**src/rtl/skew_feed_sequencer.sv**
```systemverilog
// skew_feed_sequencer
// Sequences BRAM row reads for CHANNELS parallel streams sharing one address,
// absorbs the one-cycle BRAM read latency, and diagonally skews every row so
// lane i of each channel reaches the systolic tile i cycles after lane 0.
// Lanes outside their valid window are forced to zero (zero-flush).
module skew_feed_sequencer #(
    parameter int MATRIX_SIZE = 4,
    parameter int REG_WIDTH   = 16,
    parameter int ADDR_WIDTH  = 2,
    parameter int CHANNELS    = 2
) (
    input  logic                                      clk,
    input  logic                                      reset,
    input  logic                                      start,
    input  logic [ADDR_WIDTH-1:0]                     rows_m1,
    output logic                                      bram_en,
    output logic [ADDR_WIDTH-1:0]                     bram_addr,
    input  logic [CHANNELS*MATRIX_SIZE*REG_WIDTH-1:0] bram_rdata,
    output logic [CHANNELS*MATRIX_SIZE*REG_WIDTH-1:0] lane_data,
    output logic [MATRIX_SIZE-1:0]                    lane_valid,
    output logic                                      compute_start,
    output logic                                      busy,
    output logic                                      done
);

    // One lane word carries the same lane index of every channel side by side.
    localparam int LANE_W = CHANNELS * REG_WIDTH;
    // Drain counter counts 0..MATRIX_SIZE, i.e. MATRIX_SIZE+1 cycles.
    localparam int CNT_W  = (MATRIX_SIZE < 1) ? 1 : $clog2(MATRIX_SIZE + 1);
    localparam logic [CNT_W-1:0] DRAIN_LAST = CNT_W'(MATRIX_SIZE);

    typedef enum logic [1:0] {
        IDLE  = 2'd0,
        FETCH = 2'd1,
        DRAIN = 2'd2,
        DONE  = 2'd3
    } state_t;

    state_t                state_reg;
    logic [ADDR_WIDTH-1:0] rows_reg;
    logic [CNT_W-1:0]      drain_cnt_reg;
    logic                  en_d1_reg;
    logic                  en_d2_reg;

    // Control FSM: all handshake and BRAM address outputs are registered here.
    always_ff @(posedge clk) begin
        if (reset) begin
            state_reg     <= IDLE;
            rows_reg      <= '0;
            drain_cnt_reg <= '0;
            bram_en       <= 1'b0;
            bram_addr     <= '0;
            busy          <= 1'b0;
            done          <= 1'b0;
        end else begin
            case (state_reg)
                IDLE: begin
                    done <= 1'b0;
                    if (start) begin
                        state_reg <= FETCH;
                        rows_reg  <= rows_m1;
                        bram_en   <= 1'b1;
                        bram_addr <= '0;
                        busy      <= 1'b1;
                    end
                end
                FETCH: begin
                    // The address counter stops at the last row and then holds,
                    // so it can never wrap.
                    if (bram_addr == rows_reg) begin
                        bram_en       <= 1'b0;
                        drain_cnt_reg <= '0;
                        state_reg     <= DRAIN;
                    end else begin
                        bram_addr <= bram_addr + ADDR_WIDTH'(1);
                    end
                end
                DRAIN: begin
                    // Wait for the last row to clear the deepest skew stage.
                    if (drain_cnt_reg == DRAIN_LAST) begin
                        state_reg <= DONE;
                        done      <= 1'b1;
                    end else begin
                        drain_cnt_reg <= drain_cnt_reg + CNT_W'(1);
                    end
                end
                DONE: begin
                    done      <= 1'b0;
                    busy      <= 1'b0;
                    state_reg <= IDLE;
                end
                default: begin
                    state_reg <= IDLE;
                    bram_en   <= 1'b0;
                    busy      <= 1'b0;
                    done      <= 1'b0;
                end
            endcase
        end
    end

    // Track which cycles carry real BRAM data and flag the first lane-0 word.
    always_ff @(posedge clk) begin
        if (reset) begin
            en_d1_reg     <= 1'b0;
            en_d2_reg     <= 1'b0;
            compute_start <= 1'b0;
        end else begin
            en_d1_reg     <= bram_en;
            en_d2_reg     <= en_d1_reg;
            compute_start <= en_d1_reg & ~en_d2_reg;
        end
    end

    // Per-lane capture register followed by gi skew stages.
    genvar gi, gc;
    generate
        for (gi = 0; gi < MATRIX_SIZE; gi++) begin : g_lane
            logic [LANE_W-1:0] lane_in;
            logic [LANE_W-1:0] data_stage  [0:gi];
            logic              valid_stage [0:gi];

            for (gc = 0; gc < CHANNELS; gc++) begin : g_gather
                assign lane_in[gc*REG_WIDTH +: REG_WIDTH] =
                    bram_rdata[(gc*MATRIX_SIZE+gi)*REG_WIDTH +: REG_WIDTH];
            end

            // Capture only on cycles that follow a BRAM read; zeros otherwise,
            // which flushes the diagonal edges to zero as it shifts through.
            always_ff @(posedge clk) begin
                if (reset) begin
                    for (int k = 0; k <= gi; k++) begin
                        data_stage[k]  <= '0;
                        valid_stage[k] <= 1'b0;
                    end
                end else begin
                    data_stage[0]  <= en_d1_reg ? lane_in : '0;
                    valid_stage[0] <= en_d1_reg;
                    for (int k = 1; k <= gi; k++) begin
                        data_stage[k]  <= data_stage[k-1];
                        valid_stage[k] <= valid_stage[k-1];
                    end
                end
            end

            assign lane_valid[gi] = valid_stage[gi];

            for (gc = 0; gc < CHANNELS; gc++) begin : g_scatter
                assign lane_data[(gc*MATRIX_SIZE+gi)*REG_WIDTH +: REG_WIDTH] =
                    data_stage[gi][gc*REG_WIDTH +: REG_WIDTH];
            end
        end
    endgenerate

endmodule

```
**config.mk**
```make
export PLATFORM = asap7
export DESIGN_NAME = skew_feed_sequencer
export DESIGN_NICKNAME = d
export VERILOG_FILES = /design/src/rtl/skew_feed_sequencer.sv
export SDC_FILE = /design/constraint.sdc
export NUM_CORES = 1
export LEC_CHECK = 0
export BUFFER_PORTS_ARGS = -buffer_cell BUFx3_ASAP7_75t_R
export CAP_MARGIN = 20
export CORE_MARGIN = 2
export CORE_UTILIZATION = 54
export CORNER = TC
export CTS_BUF_LIST = BUFx8_ASAP7_75t_R
export CTS_CLUSTER_SIZE = 8
export DETAILED_ROUTE_END_ITERATION = 16
export PLACE_DENSITY_LB_ADDON = 0.1
export SKIP_CTS_REPAIR_TIMING = 1
export SLEW_MARGIN = 30
export SYNTH_ARGS = -nofsm -noshare
export SYNTH_HDL_FRONTEND = slang
export SYNTH_SLANG_ARGS = --single-unit
```
**constraint.sdc**
```tcl
# times in ps, capacitances in fF
create_clock -name clk -period 220 [get_ports clk]
set_input_delay 0 -clock clk [delete_from_list [all_inputs] [get_ports clk]]
set_output_delay 0 -clock clk [all_outputs]
set_load 5 [all_outputs]
```
---- Word-level counts from Yosys, hierarchy flattened ----
Memories as Yosys holds them, arrays and structs flattened.
Cells that the tools add are included.
word-level totals
  register bits ........................... 15
  bits in writable memories ............... 330
  bits of input ports ..................... 133
  output and inout port bits .............. 138
  word-level logic and storage cells ...... 110
  memories ................................ 8
cells by class
  add/subtract/negate cells ............... 2
  equal/unequal tests ..................... 10
  multiplexer cells ....................... 45
  bitwise logic cells ..................... 20
  reduce and logical (&&, ||, !) cells .... 15
memories
  name                   depth  bits a word  read ports  clocked after memory_dff  write ports  line  source
  g_lane[3].data_stage   4      32           4           0                         4            120   logic [LANE_W-1:0] data_stage [0:gi];
  g_lane[2].data_stage   3      32           3           0                         3            120
  g_lane[1].data_stage   2      32           2           0                         2            120
  g_lane[0].data_stage   1      32           1           0                         1            120
  g_lane[3].valid_stage  4      1            4           0                         4            121   logic valid_stage [0:gi];
  g_lane[2].valid_stage  3      1            3           0                         3            121
  +2 memories            --     --           --          --                        --           --
operators with widths
  kind                                                                   count
  32-bit two-way mux                                                     14
  32-bit OR reduction                                                    1
  1-bit two-way mux                                                      18
  1-bit bitwise OR                                                       18
  3-bit AND reduction                                                    4
  2-bit two-way mux                                                      5
  2-bit != test, second input constant                                   5
  2-bit case mux with 4 select lines                                     1
  2-bit nonzero test                                                     4
  3-bit two-way mux                                                      2
  1-bit case mux with 2 select lines                                     3
  3-bit case mux with 2 select lines                                     1
  2-bit AND reduction                                                    3
  2-bit equality test, second input constant                             2
  2-bit case mux with 2 select lines                                     1
  3-bit by 1-bit adder with 3-bit output, second input constant          1
  3-bit equality test, second input constant                             1
  2-bit by 1-bit adder with 2-bit output, second input constant          1
  2-bit by 1-bit equality test with 1-bit output, second input constant  1
  2-bit equality test                                                    1
  2-bit logical NOT                                                      1
  2-bit OR reduction                                                     1
  1-bit bitwise AND                                                      1
  1-bit NOT                                                              1
  1-bit OR reduction                                                     1

---- Depth between registers and ports, before layout ----
Gate-level depths: netlist of run 1.
  word-level depth ........................ 4
  depth in mapped cells ................... 6
  gate-level depth less buffers ........... 4

---- Least setup slack after synthesis of run 1 ----
No wires, ideal clock.
  kind .................................... flip-flop to flip-flop
  from .................................... register bram_addr[0]
  to ...................................... register bram_addr[1]
  library setup time ...................... 21.6 ps
  data arrival time ....................... 186.3 ps
  required time ........................... 198.4 ps
  path slack .............................. 12.1 ps
  cell stages (with the launch flop) ...... 5
  buffers on the path ..................... 0
  period minus slack after synthesis ...... 207.9 ps
  cell sequence ........................... DFFHQNx1 XNOR2x1 AOI211x1 OR3x1 AOI21x1
between the ends
  word-level cells in the longest chain between the ends .. 3
  elaborated cells between the ends (all ways) .. 6
  classes of those cells .................. 1 x add/sub; 2 x eq/ne; 2 x mux; 1 x reduce/logical
RTL lines
  element                                                                               line    source
  start, declared                                                                       17      output logic [ADDR_WIDTH-1:0] bram_addr,
  start signal, assigned                                                                75      bram_addr <= bram_addr + ADDR_WIDTH'(1);
  2-bit by 1-bit adder with 2-bit output / 2-bit equality test (equally long branches)  75, 70
  2-bit two-way mux / 2-bit != test (equally long branches)                             --
  2-bit case mux with 2 select lines / 3-bit AND reduction (equally long branches)      --
Several ways; a longest one is shown, not always the timed one. The select of a mux whose other input is x is not followed.
A chain may end at the register's enable or synchronous reset.

---- Final worst setup path of run 1 ----
  from .................................... register bram_addr[0]
  to ...................................... output bram_addr[0]
No word-level cell between the ends.

==> results of run 1 <==
power groups by stage:
stage	Combinational, mW	Clock (mW)	Sequential, mW
5_1_grt	0.278	1.42	1.91
3_5_place_dp	0.194	0	1.96
6_report	0.266	1.34	1.91
3_3_place_gp	0.193	0	1.96
2_1_floorplan	0.125	0	1.96
4_1_cts	0.195	1.36	1.91
final timing paths:
| kind | start | to | cells past startpoint |
|---|---|---|---|
| max | bram_addr[0] | bram_addr[0] | 3 |
| min | bram_rdata[29] | g_lane[1].data_stage[0][13] | 2 |
| max reg2reg | en_d1_reg | g_lane[2].data_stage[0][13] | 4 |
| min reg2reg | g_lane[2].data_stage[0][61] | g_lane[2].data_stage[0][93] | 1 |
Yosys cell counts:
cell type,number
AO21x1,4
AOI211x1,1
AND5x1,1
AO22x1,2
XNOR2x1,2
INVx2,2
NAND3x1,1
DFFHQNx1,338
NOR2x1,200
AND3x1,1
AO32x1,1
AND3x2,1
AND4x2,1
INVx1,140
BUFx2,88
AOI21x1,5
OR3x1,6
AND2x2,134
NAND2x1,3
BUFx3,17
OR2x2,1
OAI21x1,3
AND4x1,3
worst reg2reg max path, stage by stage, from the launching register on:
cell and delay [ps]:
DFFHQNx1 50, NOR2x1 21, BUFx6f 44, AND2x2 57, BUFx2 19
layout make-up:
type	instances	area [sq um]
inverter	142	6.24
multi-input combinational	370	33.2
clock buffer	49	8.57
clock inverter	3	0.248
tap	120	3.50
fill	1182	70.7
timing repair buffer	539	44.1
sequential	338	98.6
per-stage QoR:
stage	worst slack (ps)	hold slack, ps	cells	instance area, sq um
global route	4.46	-67.8	1561	194
global placement	20.7	22.4	1247	166
detailed placement	17.0	22.6	1247	166
floorplan	12.1	7.02	955	146
CTS	9.91	-66.4	1299	175
finish	13.9	-62.9	1561	194
cells by family (layout without fill, tap and decap cells):
group	Yosys count	after routing	synth area share [%]
compound gates	16	16	1.26
xor+xnor	2	2	0.240
buf+inv	247	733	9.70
flops	338	338	67.6
simple gates	352	352	21.2
per-layer routing:
metal	vias to the layer above	global-route usage, %
M7	-	0
M6	0	0
M5	0	4.98
M4	210	6.04
M3	466	10.3
M2	3885	10.9
M1	3625	-
cells in the final DEF (no fill, tap or decap), types with 2 or more instances in the layout:
cell / n
NAND2x1: 3
BUFx3: 272
INVx3: 2
AND2x2: 134
AO22x1: 2
OR3x1: 6
AND4x1: 3
NOR2x1: 200
AO21x1: 4
BUFx2: 261
XNOR2x1: 2
INVx1: 140
INVx2: 2
DFFHQNx1: 338
AOI21x1: 5
BUFx8: 50
BUFx6f: 3
OAI21x1: 3
==> results.sh, run 1 <==
export IMPL_tns_ps=0
export IMPL_rsz0062_at_grt="no"
export IMPL_power_frac_clock_pct=38.1
export IMPL_failed_checks="hold timing"
export IMPL_cts_path_max_buffers=3
export IMPL_cpMaxStageDelayCell="DFFHQNx1"
export IMPL_switchingPower_mw=0.720
export IMPL_dieArea_sq_um=418
export IMPL_grt_pass1_vias=6619
export IMPL_cts_sinks=338
export IMPL_synth_top_area_share_pct=67.6
export IMPL_fin_worst_skew_ps=6.85
export IMPL_num_antenna_cells=0
export IMPL_power_density_nw_per_um2=18100
export IMPL_utilization_pct=73.3
export IMPL_yosysUniqueCellTypes=23
export IMPL_start_util_pct=55.0
export IMPL_htree_num_levels=2
export IMPL_wl_m3_microns=1130
export IMPL_worstSetupPathType="reg2out"
export IMPL_synth_area_sq_um=146
export IMPL_drt_antenna_violating_nets=0
export IMPL_hold_violations=189
export IMPL_fin_crit_ps=206
export IMPL_setup_violations=0
export IMPL_crit_path_max_incr_delay_ps=58
export IMPL_swShare_pct=20.5
export IMPL_layout_drive_gt1_share_pct=50.7
export IMPL_wl_m2_microns=798
export IMPL_grt_overflow=0
export IMPL_tritoncts="built"
export IMPL_drc=0
export IMPL_ys_warn_count=3
export IMPL_largest_reg_flops=320
export IMPL_whs_ps=-62.9
export IMPL_ys_ff_latch=338
export IMPL_cp_required_ps=220
export IMPL_status="finished, violations left"
export IMPL_grt_pass1_wl_microns=3360
export IMPL_peakVddDrop_uv=10400
export IMPL_relSlewSlack_pct=41.2
export IMPL_seq_area_frac_synth_pct=67.6
export IMPL_syn_area_per_cell_sq_um=0.153
export IMPL_io_pins=271
export IMPL_cts_root_buf="BUFx8"
export IMPL_dr_total_vias=8186
export IMPL_wl_per_cell_microns=1.68
export IMPL_path_max_fanout=4
export IMPL_dr_wl_m4_microns=418
export IMPL_maxSlewViolCount=0
export IMPL_io_buffers=270
export IMPL_die_h_microns=20.4
export IMPL_p_int_mw=2.80
export IMPL_first_pass_iters=2
export IMPL_crit_family="buffers and inverters"
export IMPL_path_clk_slew_ps=14
export IMPL_fmax_mhz=4850
export IMPL_highest_layer="M5"
export IMPL_synth_largest_area_cell="DFFHQNx1"
export IMPL_grt_max_degree=113
export IMPL_seqPwrFrac_pct=54.3
export IMPL_core_sq_um=265
export IMPL_endpoint_kind="primary output"
export IMPL_dp_hpwl_microns=1670
export IMPL_worst_path_buf_inv=3
export IMPL_p_comb_share_pct=7.6
export IMPL_wirelength_microns=2620
export IMPL_grt_use_total_pct=6.35
export IMPL_fin_total_pwr_mw=3.52
export IMPL_worstMarginPinSlew_ps=188
export IMPL_syn_instance_count=955
export IMPL_hp_class="in2reg"
export IMPL_worstSetupStartpointType="register"
export IMPL_rows=60
export IMPL_synthesis_nets=1088
export IMPL_rrSetupSlack_ps=17
export IMPL_p_leak_nw=191
export IMPL_crit_chain="BUFx3 -> INVx1 -> BUFx3"
export IMPL_place_congestion=0.559
export IMPL_worst_path_most_repeated_cell="BUFx3"
export IMPL_area_growth_syn_to_layout_pct=33.2
export IMPL_nNetsFinal=1572
export IMPL_clk_latency_ps=84
export IMPL_via_per_inst=5.24
export IMPL_netlist_top_cells_area="DFFHQNx1 68%, NOR2x1 12%, AND2x2 8.0%"
export IMPL_critPathArrivalTime_ps=206
export IMPL_cts_made_buffers=48
export IMPL_max_cap_violations=0
export IMPL_fin_crit_sh_pct=93.7
export IMPL_die_w_microns=20.4
export IMPL_drtIter0Drc=196
Note: power is estimated with default switching activity, not from simulation.
==> run 2, diff against run 1 <==
--- a/config.mk
+++ b/config.mk
@@ -13,6 +13,7 @@
 export CTS_BUF_LIST = BUFx8_ASAP7_75t_R
 export CTS_CLUSTER_SIZE = 8
 export DETAILED_ROUTE_END_ITERATION = 16
+export GPL_TIMING_DRIVEN = 0
 export PLACE_DENSITY_LB_ADDON = 0.1
 export SKIP_CTS_REPAIR_TIMING = 1
 export SLEW_MARGIN = 30
==> constraint.sdc (replaced) <==
# times in ps, capacitances in fF
create_clock -name clk -period 230 [get_ports clk]
set_input_delay 0 -clock clk [delete_from_list [all_inputs] [get_ports clk]]
set_output_delay 0 -clock clk [all_outputs]
set_load 5 [all_outputs]
==> run 2 against run 1 <==
Effect of this change: the run still ends with hold timing unresolved; combinational power grew 3%; clock power fell by 4%; sequential power shrank 4%; total power shrank 3.7%.
==> results.sh, run 2 (synthesis gave the netlist of run 1 again) <==
export IMPL_status="finished, violations left"
export IMPL_failed_checks="hold timing"
export IMPL_first_pass_iters=4
export IMPL_peakVddDrop_uv=11500
export IMPL_swShare_pct=20.6
export IMPL_nNetsFinal=1689
export IMPL_p_int_mw=2.69
export IMPL_critPathArrivalTime_ps=286
export IMPL_fin_worst_skew_ps=5.16
export IMPL_grt_pass1_vias=6926
export IMPL_p_leak_nw=203
export IMPL_p_comb_share_pct=8.1
export IMPL_place_congestion=0.556
export IMPL_clk_latency_ps=83
export IMPL_core_sq_um=265
export IMPL_rr_endpoint="bram_addr[1]"
export IMPL_path_clk_slew_ps=13
export IMPL_cts_path_max_buffers=3
export IMPL_cp_required_ps=297
export IMPL_dp_cells=1344
export IMPL_io_pins=271
export IMPL_switchingPower_mw=0.698
export IMPL_place_ws_ps=11.3
export IMPL_wl_per_cell_microns=1.70
export IMPL_hold_violations=158
export IMPL_num_antenna_cells=0
export IMPL_cts_sinks=338
export IMPL_rrSetupSlack_ps=11
export IMPL_largest_reg_flops=320
export IMPL_tns_ps=0
export IMPL_wirelength_microns=2850
export IMPL_fin_crit_sh_pct=95.4
export IMPL_holdPathEnd="g_lane[0].data_stage[0][4]"
export IMPL_fmax_mhz=4560
export IMPL_worstSetupStartpointType="register"
export IMPL_cts_root_buf="BUFx8"
export IMPL_worstSetupPathType="reg2reg"
export IMPL_endpoint_kind="register"
export IMPL_grt_use_total_pct=6.61
export IMPL_grt_pass1_wl_microns=3460
export IMPL_maxSlewViolCount=0
export IMPL_via_per_inst=5.18
export IMPL_utilization_pct=76.3
export IMPL_hp_class="in2reg"
export IMPL_die_w_microns=20.4
export IMPL_dieArea_sq_um=418
export IMPL_drc=0
export IMPL_seqPwrFrac_pct=53.9
export IMPL_dp_hpwl_microns=1870
export IMPL_relSlewSlack_pct=78.4
export IMPL_htree_num_levels=2
export IMPL_die_h_microns=20.4
export IMPL_dr_total_vias=8697
export IMPL_power_frac_clock_pct=38.0
export IMPL_r2r_worst_path_cells=4
export IMPL_io_buffers=269
export IMPL_area_growth_syn_to_layout_pct=38.7
export IMPL_grt_max_degree=13
export IMPL_max_cap_violations=0
export IMPL_path_max_fanout=5
export IMPL_setup_violations=0
export IMPL_instances_no_fill=1678
export IMPL_hp_start="bram_rdata[4]"
export IMPL_layout_commonest_cell="BUFx2"
export IMPL_layout_drive_gt1_share_pct=54.4
export IMPL_worstMarginPinSlew_ps=69.3
export IMPL_tritoncts="built"
export IMPL_grt_overflow=0
export IMPL_whs_ps=-62.3
export IMPL_fin_crit_ps=219
export IMPL_hold_depth=2
export IMPL_rows=60
export IMPL_cts_made_buffers=48
export IMPL_regToRegStartpoint="bram_addr[0]"
export IMPL_drtIter0Drc=160
export IMPL_start_util_pct=55.0
export IMPL_rsz0062_at_grt="no"
export IMPL_power_density_nw_per_um2=16700
export IMPL_final_cell_mix="370 x BUFx2, 338 x DFFHQNx1, 286 x BUFx3"
export IMPL_drt_antenna_violating_nets=0
export IMPL_setup_slack_ps=10.7
run 2: changes by cell type in the layout (fill, tap and decap cells not counted):
cell / before / now
BUFx6f: 3 / 0
BUFx10: 1 / 0
BUFx8: 50 / 49
BUFx24: 1 / 0
BUFx3: 272 / 286
BUFx2: 261 / 370
run 2: cell type report:
cell class	count	area, sq um
sequential	338	98.6
fill	1110	62.8
timing repair buffer	551	44.1
multi-input combinational	370	33.2
clock buffer	49	8.57
buffer	105	7.90
inverter	142	6.24
tap	120	3.50
clock inverter	3	0.248
run 2: per-stage QoR:
step                instance area [sq um]  power, mW
CTS                                   182       3.32
detailed placement                    173       2.08
global route                          202       3.47
global placement                      173       2.07
floorplan                             146       1.99
finish                                202       3.39
run 2: power by group through the flow:
stage          clock (mW)  combinational (mW)  sequential [mW]
2_1_floorplan           0               0.120             1.87
3_3_place_gp            0               0.199             1.87
3_5_place_dp            0               0.201             1.87
4_1_cts              1.29               0.201             1.83
5_1_grt              1.36               0.286             1.83
6_report             1.29               0.274             1.83
run 2: how the worst max path moves through the flow:
stage | start | to | cells after the start
finish | bram_addr[0] | bram_addr[1] | 4
global route | bram_addr[0] | bram_addr[0] | 4
CTS | bram_addr[0] | bram_addr[1] | 4
detailed placement | bram_addr[0] | bram_addr[0] | 4
global placement | bram_addr[0] | bram_addr[1] | 4
floorplan | bram_addr[0] | bram_addr[1] | 4
run 2: critical path: stages, from the launching register on:
cell and delay, ps:
DFFHQNx1 72, XNOR2x1 34, AOI211x1 42, OR3x1 43, AOI21x1 13
run 2: metal layers:
layer / wire (microns) / vias up / global-route usage (%)
M7: 0 / - / 0
M6: 0 / 0 / 0
M5: 281 / 2 / 5.30
M4: 435 / 208 / 6.04
M3: 1290 / 481 / 11.0
M2: 842 / 4148 / 11.1
M1: - / 3858 / -
